### src/rtl/imu_pkg.sv
// Shared types for the IMU conditioning path: sample struct, FSM states
// and a 16-bit saturation helper.
package imu_pkg;

   localparam int IMU_WIDTH = 16;

   // One IMU sample, x in the most significant field.
   typedef struct packed {
      logic signed [IMU_WIDTH-1:0] x;
      logic signed [IMU_WIDTH-1:0] y;
      logic signed [IMU_WIDTH-1:0] z;
   } data_t;

   // Filter operating mode.
   typedef enum logic {
      ST_CALIB = 1'b0,
      ST_RUN   = 1'b1
   } state_t;

   // Clamp a 17-bit signed value into the 16-bit signed range.
   function automatic logic signed [15:0] sat16(input logic signed [16:0] d);
      if (d[16] != d[15]) begin
         sat16 = d[16] ? 16'sh8000 : 16'sh7fff;
      end else begin
         sat16 = d[15:0];
      end
   endfunction

endpackage

### src/rtl/imu_axis_filter.sv
// Single-axis datapath: bias accumulator, stored bias, saturating bias
// subtraction and shift-based exponential moving average.
// Handshake: the parent raises exactly one of i_clear / i_acc / i_run per
// cycle for an accepted action; i_load is only ever raised together with
// i_acc and marks the final calibration sample.
module imu_axis_filter
   import imu_pkg::*;
#(
   parameter int   WIDTH       = IMU_WIDTH,
   parameter int   CALIB_LOG2  = 4,
   parameter int   ALPHA_SHIFT = 2,
   parameter logic BIAS_EN     = 1'b1
) (
   input  logic                    clk,
   input  logic                    reset_n,
   input  logic                    i_clear,
   input  logic                    i_acc,
   input  logic                    i_load,
   input  logic                    i_run,
   input  logic signed [WIDTH-1:0] i_sample,
   output logic signed [WIDTH-1:0] o_filt_next
);

   localparam int AW = WIDTH + CALIB_LOG2;

   logic signed [AW-1:0]    r_acc;
   logic signed [WIDTH-1:0] r_bias;
   logic signed [WIDTH-1:0] r_filt;

   logic signed [AW-1:0]    w_acc_sum;
   logic signed [WIDTH:0]   w_diff;
   logic signed [WIDTH-1:0] w_corr;
   logic signed [WIDTH:0]   w_delta;
   logic signed [WIDTH:0]   w_step;
   logic signed [WIDTH:0]   w_filt_sum;

   // Clamp a WIDTH+1 bit value into the WIDTH-bit signed range.
   function automatic logic signed [WIDTH-1:0] sat_w(input logic signed [WIDTH:0] d);
      if (d[WIDTH] != d[WIDTH-1]) begin
         sat_w = d[WIDTH] ? {1'b1, {(WIDTH-1){1'b0}}} : {1'b0, {(WIDTH-1){1'b1}}};
      end else begin
         sat_w = d[WIDTH-1:0];
      end
   endfunction

   // Datapath: running sum, bias-corrected sample, and next EMA value.
   // The EMA sum always lies between old filt and corr, so its clamp never
   // engages; it only folds the guard bit back into WIDTH bits.
   always_comb begin
      w_acc_sum   = r_acc + {{CALIB_LOG2{i_sample[WIDTH-1]}}, i_sample};
      w_diff      = {i_sample[WIDTH-1], i_sample} - {r_bias[WIDTH-1], r_bias};
      w_corr      = sat_w(w_diff);
      w_delta     = {w_corr[WIDTH-1], w_corr} - {r_filt[WIDTH-1], r_filt};
      w_step      = w_delta >>> ALPHA_SHIFT;
      w_filt_sum  = {r_filt[WIDTH-1], r_filt} + w_step;
      o_filt_next = sat_w(w_filt_sum);
   end

   // Accumulator, bias and filter state; the bias is the floor average,
   // which is simply the upper WIDTH bits of the final sum.
   always_ff @(posedge clk or negedge reset_n) begin
      if (!reset_n) begin
         r_acc  <= '0;
         r_bias <= '0;
         r_filt <= '0;
      end else begin
         if (i_clear || i_load) begin
            r_acc <= '0;
         end else if (i_acc) begin
            r_acc <= w_acc_sum;
         end
         if (i_load) begin
            r_bias <= BIAS_EN ? w_acc_sum[AW-1:CALIB_LOG2] : '0;
            r_filt <= '0;
         end else if (i_run) begin
            r_filt <= o_filt_next;
         end
      end
   end

endmodule

### src/rtl/imu_filter.sv
// IMU conditioning stage: calibrates a per-axis zero-g bias, then emits
// bias-corrected, EMA-filtered samples with a one-cycle valid strobe.
// Input handshake: in_valid qualifies in_data for one cycle, no backpressure;
// recal in the same cycle wins and the sample is discarded.
// Output handshake: out_valid is a one-cycle strobe, out_data holds between strobes.
module imu_filter
   import imu_pkg::*;
#(
   parameter int         WIDTH       = IMU_WIDTH,
   parameter int         CALIB_LOG2  = 4,
   parameter int         ALPHA_SHIFT = 2,
   parameter logic [2:0] BIAS_MASK   = 3'b011
) (
   input  logic  clk,
   input  logic  reset_n,
   input  data_t in_data,
   input  logic  in_valid,
   input  logic  recal,
   output data_t out_data,
   output logic  out_valid,
   output logic  calibrated,
   output logic  o_dbg_state
);

   state_t                r_state;
   state_t                w_state_next;
   logic [CALIB_LOG2-1:0] r_count;
   logic [CALIB_LOG2-1:0] w_count_next;
   logic                  w_clear;
   logic                  w_acc_en;
   logic                  w_load;
   logic                  w_run;
   logic                  r_out_valid;
   data_t                 r_out_data;

   logic signed [WIDTH-1:0] w_x_next;
   logic signed [WIDTH-1:0] w_y_next;
   logic signed [WIDTH-1:0] w_z_next;

   // FSM state and calibration sample counter.
   always_ff @(posedge clk or negedge reset_n) begin
      if (!reset_n) begin
         r_state <= ST_CALIB;
         r_count <= '0;
      end else begin
         r_state <= w_state_next;
         r_count <= w_count_next;
      end
   end

   // Next state and per-cycle datapath enables; recal overrides everything.
   always_comb begin
      w_state_next = r_state;
      w_count_next = r_count;
      w_clear      = 1'b0;
      w_acc_en     = 1'b0;
      w_load       = 1'b0;
      w_run        = 1'b0;
      if (recal) begin
         w_clear      = 1'b1;
         w_state_next = ST_CALIB;
         w_count_next = '0;
      end else begin
         case (r_state)
            ST_CALIB: begin
               if (in_valid) begin
                  w_acc_en     = 1'b1;
                  w_count_next = r_count + CALIB_LOG2'(1);
                  if (&r_count) begin
                     w_load       = 1'b1;
                     w_count_next = '0;
                     w_state_next = ST_RUN;
                  end
               end
            end
            ST_RUN: begin
               w_run = in_valid;
            end
            default: begin
               w_state_next = ST_CALIB;
               w_count_next = '0;
            end
         endcase
      end
   end

   imu_axis_filter #(
      .WIDTH(WIDTH), .CALIB_LOG2(CALIB_LOG2), .ALPHA_SHIFT(ALPHA_SHIFT), .BIAS_EN(BIAS_MASK[0])
   ) u_axis_x (
      .clk(clk), .reset_n(reset_n), .i_clear(w_clear), .i_acc(w_acc_en), .i_load(w_load),
      .i_run(w_run), .i_sample(in_data.x), .o_filt_next(w_x_next)
   );

   imu_axis_filter #(
      .WIDTH(WIDTH), .CALIB_LOG2(CALIB_LOG2), .ALPHA_SHIFT(ALPHA_SHIFT), .BIAS_EN(BIAS_MASK[1])
   ) u_axis_y (
      .clk(clk), .reset_n(reset_n), .i_clear(w_clear), .i_acc(w_acc_en), .i_load(w_load),
      .i_run(w_run), .i_sample(in_data.y), .o_filt_next(w_y_next)
   );

   imu_axis_filter #(
      .WIDTH(WIDTH), .CALIB_LOG2(CALIB_LOG2), .ALPHA_SHIFT(ALPHA_SHIFT), .BIAS_EN(BIAS_MASK[2])
   ) u_axis_z (
      .clk(clk), .reset_n(reset_n), .i_clear(w_clear), .i_acc(w_acc_en), .i_load(w_load),
      .i_run(w_run), .i_sample(in_data.z), .o_filt_next(w_z_next)
   );

   // Output register: separate from the axis filt so the last result holds
   // through recalibration, when filt itself is cleared.
   always_ff @(posedge clk or negedge reset_n) begin
      if (!reset_n) begin
         r_out_valid <= 1'b0;
         r_out_data  <= '0;
      end else begin
         r_out_valid <= w_run;
         if (w_run) begin
            r_out_data.x <= w_x_next;
            r_out_data.y <= w_y_next;
            r_out_data.z <= w_z_next;
         end
      end
   end

   assign out_data    = r_out_data;
   assign out_valid   = r_out_valid;
   assign calibrated  = (r_state == ST_RUN);
   assign o_dbg_state = r_state;

endmodule

### config.mk
export PLATFORM = ihp-sg13g2
export DESIGN_NAME = imu_filter
export DESIGN_NICKNAME = d
export VERILOG_FILES = /design/src/rtl/imu_pkg.sv /design/src/rtl/imu_axis_filter.sv /design/src/rtl/imu_filter.sv
export SDC_FILE = /design/constraint.sdc
export NUM_CORES = 1
export LEC_CHECK = 0
export BUFFER_PORTS_ARGS = -buffer_cell sg13g2_buf_2
export CAP_MARGIN = 15
export CORE_MARGIN = 20
export CORE_UTILIZATION = 56
export DETAILED_ROUTE_END_ITERATION = 7
export GPL_TIMING_DRIVEN = 1
export PLACE_DENSITY = 0.75
export RECOVER_POWER = 25
export SETUP_SLACK_MARGIN = 0.4
export SYNTH_ARGS = -nofsm -noshare
export SYNTH_HDL_FRONTEND = slang
export SYNTH_SLANG_ARGS = --single-unit
export TNS_END_PERCENT = 30
### constraint.sdc
create_clock -name clk -period 9.4 [get_ports clk]
set_input_delay 0.47 -clock clk [delete_from_list [all_inputs] [get_ports clk]]
set_output_delay 0.47 -clock clk [all_outputs]
set_load 0.02 [all_outputs]
Word-level counts from Yosys, hierarchy flattened --
Index checks and enable logic that the tools add are counted.
Storage, ports and cells: bits in registers 174, input port bits 52
Operators by class: $add $sub $neg 11, equal/unequal tests 6, multiplexer cells 36, reduce and logical (&&, ||, !) cells 6
Operator list (count):
- $mux W16 | 16
- $sub A16 B16 Y17 | 5
- $mux W20 | 4
- $add A16 B15 Y17 | 3
- $add A20 B20 Y20 | 2
- $mux W4 | 4
- $mux W1 | 12
- $reduce_bool A2 Y1 | 3
- $ne A1 B1 Y1 | 5
- $add A4 B1 Y4 const B | 1
- $reduce_and A4 Y1 | 1
- $ne A2 B2 Y1 const B | 1
- $reduce_and A2 Y1 | 1
- $logic_or A1 B1 Y1 | 1

Logic depth before layout (Yosys ltp) --
depth in word-level cells 9, mapped depth 35, gate-level depth less buffers 23

By module --
From an unflattened synthesis, not the netlist that was laid out.
Unflattened totals: cells, all modules 2581, area, all modules 33183.8 um^2
By module, submodules not included:
- imu_axis_filter at u_axis_x ... | sequential area each 2547.4 um^2, instances 2, area an instance 11874.6 um^2, cells an instance 976
- imu_axis_filter at u_axis_z | sequential area each 783.8 um^2, instances 1, area an instance 5564.5 um^2, cells an instance 496
- imu_filter | sequential area each 2645.4 um^2, instances 1, area an instance 3870.1 um^2, cells an instance 133

Least setup slack after synthesis --
Ideal clock, no wire load.
path kind input port to flip-flop, start input in_data[16] (netlist bit), end register u_axis_y.r_filt[14], data required time 9.278 ns, library setup time 0.122 ns, stages 34, arrival 4.130 ns, path slack 5.148 ns, path through buf_16 > nand2b_2 > o21ai_1 > a221oi_1 > or2_1 > buf_4 > a21o_2 > buf_8 > o21ai_1 > buf_2 > and2_1 > buf_2 > o21ai_1 > a22oi_1 > buf_4 > xnor2_1 > nor3_1 > or4_1 > buf_4 > a221oi_1 > nor4_2 > buf_8 > nor3_1 > or4_1 > buf_4 > nor3_2 > nand4_1 > and3_2 > buf_8 > buf_8 > a21oi_2 > o21ai_1 > a221oi_1 > mux2_1
Between the ends: longest elaborated chain between the ends 9
RTL lines:
- start, declared | RTL line imu_filter.sv:16 | input data_t in_data,
- $sub A16 B16 Y17 * | RTL line imu_axis_filter.sv:51 | w_diff = {i_sample[WIDTH-1], i_sample} - {r_bias[WIDTH-1], r_bias};
- $mux W16 or $ne A1 B1 Y1 (tied branches) | RTL line imu_axis_filter.sv:40, imu_axis_filter.sv:39
- $mux W16 * | RTL line imu_axis_filter.sv:39 | if (d[WIDTH] != d[WIDTH-1]) begin
- $sub A16 B16 Y17 * | RTL line imu_axis_filter.sv:53 | w_delta = {w_corr[WIDTH-1], w_corr} - {r_filt[WIDTH-1], r_filt};
- $add A16 B15 Y17 * | RTL line imu_axis_filter.sv:55 | w_filt_sum = {r_filt[WIDTH-1], r_filt} + w_step;
- $mux W16 or $ne A1 B1 Y1 (tied branches) | RTL line imu_axis_filter.sv:40, imu_axis_filter.sv:39
- $mux W16 * | RTL line imu_axis_filter.sv:39
- $mux W16 * | RTL line imu_axis_filter.sv:75 | end else if (i_run) begin
- $mux W16 * | RTL line imu_axis_filter.sv:72 | if (i_load) begin
- end signal, assigned | RTL line imu_axis_filter.sv:76 | r_filt <= o_filt_next;
- end, declared | RTL line imu_axis_filter.sv:28 | logic signed [WIDTH-1:0] r_filt;
Mark *: on every way between the ends. The rest lies on a longest branch, timed or not. The select of a mux whose other input is x is not followed. A chain may end at the register's enable or synchronous reset.

Worst setup path after layout --
Same ends and word-level chain as after synthesis.

==> impl_metrics.env <==
export IMPL_path_buf_inv=3
export IMPL_grt_use_metal2_pct=26.7
export IMPL_ys_ff_latch=174
export IMPL_grt_max_degree=17
export IMPL_rr_endpoint="u_axis_y.r_filt[14]"
export IMPL_via_count=16200
export IMPL_grt_busiest_layer="Metal2"
export IMPL_grt_first_pass_wirelength_mm=95.2
export IMPL_synthFlopType="dfrbpq_1"
export IMPL_ant_nets=0
export IMPL_dp_hpwl_mm=47.2
export IMPL_synthCells=2409
export IMPL_synth_yosys_seq_area_share_pct=28.1
export IMPL_drtPass1Iterations=5
export IMPL_num_nets_final=2454
export IMPL_p_sw_mw=0.481
export IMPL_outcome="finished with violations"
export IMPL_preCtsSetupSlack_ns=4.25
export IMPL_crit_slowest_cell="a221oi_1"
export IMPL_track_usage_pct=10.4
export IMPL_min_to="u_axis_y.r_acc[0]"
export IMPL_clock_skew_ns=0.0205
export IMPL_crit_path_max_fanout=8
export IMPL_hold_path_class="input pin to flip-flop"
export IMPL_numClockSinks=174
export IMPL_cts_resized=0
export IMPL_dpl_cell_area_um2=29600
export IMPL_fp_dieH_um=273
export IMPL_cts_hold_buf=0
export IMPL_drc=0
export IMPL_layout_drive_gt1_share_pct=6.84
export IMPL_die_x_um=273
export IMPL_path_common_cell="a221oi_1"
export IMPL_n_fill_cell=2932
export IMPL_drt_wl_total_mm=59.3
export IMPL_swShare_pct=22.4
export IMPL_leakage_nw=1500
export IMPL_rows=60
export IMPL_yosysTopAreaCellShare_pct=28.1
export IMPL_worst_slew_pin_slew_ns=0.428
export IMPL_relSlewSlack_pct=82.9
export IMPL_clockPowerShare_pct=36.1
export IMPL_worst_slack_ns=4.51
export IMPL_hp_start="recal"
export IMPL_finalSetupViolCount=0
export IMPL_clk_pin_slew_ns=0.03
export IMPL_syn_nets=2461
export IMPL_start_util_pct=57.6
export IMPL_finalSetupTns_ns=0
export IMPL_reg2reg_depth=25
export IMPL_powerDensity_nw_per_um2=68.8
export IMPL_violations="fanout limit"
export IMPL_first_global_vias=15400
export IMPL_synth_most_common_cell="o21ai_1"
export IMPL_post_route_min_period_ns=4.89
export IMPL_syn_avg_cell_area_um2=12.6
export IMPL_fp_coreArea_um2=52700
export IMPL_slew_violations=0
export IMPL_hold_viol=0
export IMPL_place_congestion=0.504
export IMPL_r2r_setup_slack_ns=4.51
export IMPL_area_growth_pct=2.68
export IMPL_fmax_ghz=0.204
export IMPL_cts_tree="built"
export IMPL_final_area_um2=31100
export IMPL_cp_top_family="compound AO/OA/AOI/OAI gates"
export IMPL_rsz0062_at_grt="false"
export IMPL_synth_cell_types=41
export IMPL_cts_htree_levels=5
export IMPL_cap_violations=0
export IMPL_grt_antenna_before_repair=0
export IMPL_cts_buffers=49
export IMPL_final_core_util_pct=59.1
export IMPL_synth_area_leaders="dfrbpq_1 28%, xnor2_1 10%, o21ai_1 7.7%, nand2_1 6.1%, nor2_1 4.9%"
export IMPL_viasPerCell=6.71
export IMPL_slowest_delay_ns=0.39
export IMPL_power_frac_comb_pct=15.8
export IMPL_routedWlPerCell_um=24.5
export IMPL_drv_fanout=1
export IMPL_p_seq_share_pct=48.1
export IMPL_vdd_ir_drop_worst_uv=1740
export IMPL_die_area_um2=74400
export IMPL_ys_top_cells_by_count="256 x o21ai_1, 254 x nand2_1, 216 x xnor2_1"
export IMPL_power_internal_mw=1.66
export IMPL_synth_top_area_cell="dfrbpq_1"
export IMPL_drt_iter0_markers=1060
export IMPL_diodes=0
export IMPL_grt_use_metal4_pct=0.192
export IMPL_cts_buffer_depth=3
export IMPL_worstPathArrival_ns=5.15
export IMPL_worstSetupPathType="input pin to flip-flop"
export IMPL_grtUsagemetal3_pct=15.7
export IMPL_cp_start_kind="input pin"
export IMPL_syn_cell_area_um2=30300
export IMPL_io_buffers=102
export IMPL_finalCritPeriodShare_pct=52.0
export IMPL_ys_warn_count=1
export IMPL_r2r_start="u_axis_y.r_bias[0]"
export IMPL_crit_required_ns=9.66
export IMPL_power_mw=2.14
export IMPL_grt_overflow_total=0
export IMPL_insertion_delay_ns=0.38
export IMPL_hold_path_depth=2
export IMPL_tap_cells=0
export IMPL_endpoint_kind="flip-flop"
export IMPL_pin_count=103
export IMPL_cts_setup_buffers=0
export IMPL_clock_root_buffer="buf_8"
[sequential cells by signal, indices dropped and copies added, names as in the netlist]
| name | count |
|---|---|
| u_axis_z.r_filt | 16 |
| calibrated | 1 |
| u_axis_x.r_bias | 16 |
| out_valid | 1 |
| u_axis_x.r_acc | 20 |
| u_axis_y.r_bias | 16 |
| u_axis_x.r_filt | 16 |
| r_count | 4 |
| out_data | 48 |
| u_axis_y.r_filt | 16 |
| u_axis_y.r_acc | 20 |
[final cells by class]
type / instances / area [um^2] / area share (%)
multi-input cells: 1814 / 18500 / 59.3
flip-flops and latches: 174 / 8520 / 27.4
repair buffers: 232 / 1850 / 5.93
clock buffers: 49 / 1500 / 4.83
inverters: 131 / 719 / 2.31
clock inverters: 14 / 76.2 / 0.245
[worst max-delay path by stage]
stage	slack, ns	from	depth (start not counted)	end
6_report	4.51	in_data[16]	26	u_axis_y.r_filt[14]
5_1_grt	4.09	u_axis_y.r_bias[0]	25	u_axis_y.r_filt[14]
4_1_cts	4.62	u_axis_y.r_bias[0]	25	u_axis_y.r_filt[14]
3_5_place_dp	4.25	in_data[16]	26	u_axis_y.r_filt[14]
3_3_place_gp	4.46	in_data[16]	26	u_axis_y.r_filt[14]
2_1_floorplan	5.15	in_data[16]	34	u_axis_y.r_filt[14]
[cells by family after synthesis]
group,after synthesis,synth area share (%)
xor+xnor,274,13.1
flops,174,28.1
buf+inv,421,11.0
compound gates,594,20.0
simple gates,928,26.7
mux,18,1.08
[power by group through the flow]
stage	Combinational [mW]	Sequential (mW)	Clock (mW)
detailed placement	0.332	1.04	0
floorplan	0.287	1.03	0
CTS	0.335	1.03	0.781
global route	0.374	1.03	0.814
finish	0.338	1.03	0.774
global placement	0.321	1.04	0
[cells in the final DEF, fill, tap and decap left out, types with 39 or more instances in the layout]
cell type / n
nor2_1: 203
nor2b_1: 54
xor2_1: 58
buf_2: 89
nand2_1: 254
nand2b_1: 39
a221oi_1: 46
inv_1: 144
nand3_1: 97
a21oi_1: 152
a21o_1: 76
nor3_1: 70
a22oi_1: 56
xnor2_1: 216
dfrbpq_1: 174
buf_1: 143
o21ai_1: 256
and2_1: 42
[worst register-to-register path, delay by kind of cell (launching register included)]
| kind | cells | stage delay, ns |
|---|---|---|
| AOI/OAI and AO/OA | 12 | 2.68 |
| DFF | 1 | 0.25 |
| muxes | 1 | 0.19 |
| and+or+nand+nor | 10 | 1.38 |
| buffers and inverters | 2 | 0.30 |
[metal layers]
| metal | vias to the layer above | wire, um |
|---|---|---|
| Metal1 | 8172 | - |
| Metal2 | 7429 | 31200 |
| Metal3 | 593 | 24600 |
| Metal4 | 4 | 3380 |
| Metal5 | - | 10 |
[metrics by stage]
| stage | hold slack (ns) | cells |
|---|---|---|
| 3_3_place_gp | 0.270 | 2351 |
| 3_5_place_dp | 0.275 | 2351 |
| 5_1_grt | 0.259 | 2414 |
| 2_1_floorplan | 0.270 | 2409 |
| 4_1_cts | 0.263 | 2414 |
| 6_report | 0.272 | 2414 |
Note: power is estimated with default switching activity, not from simulation.
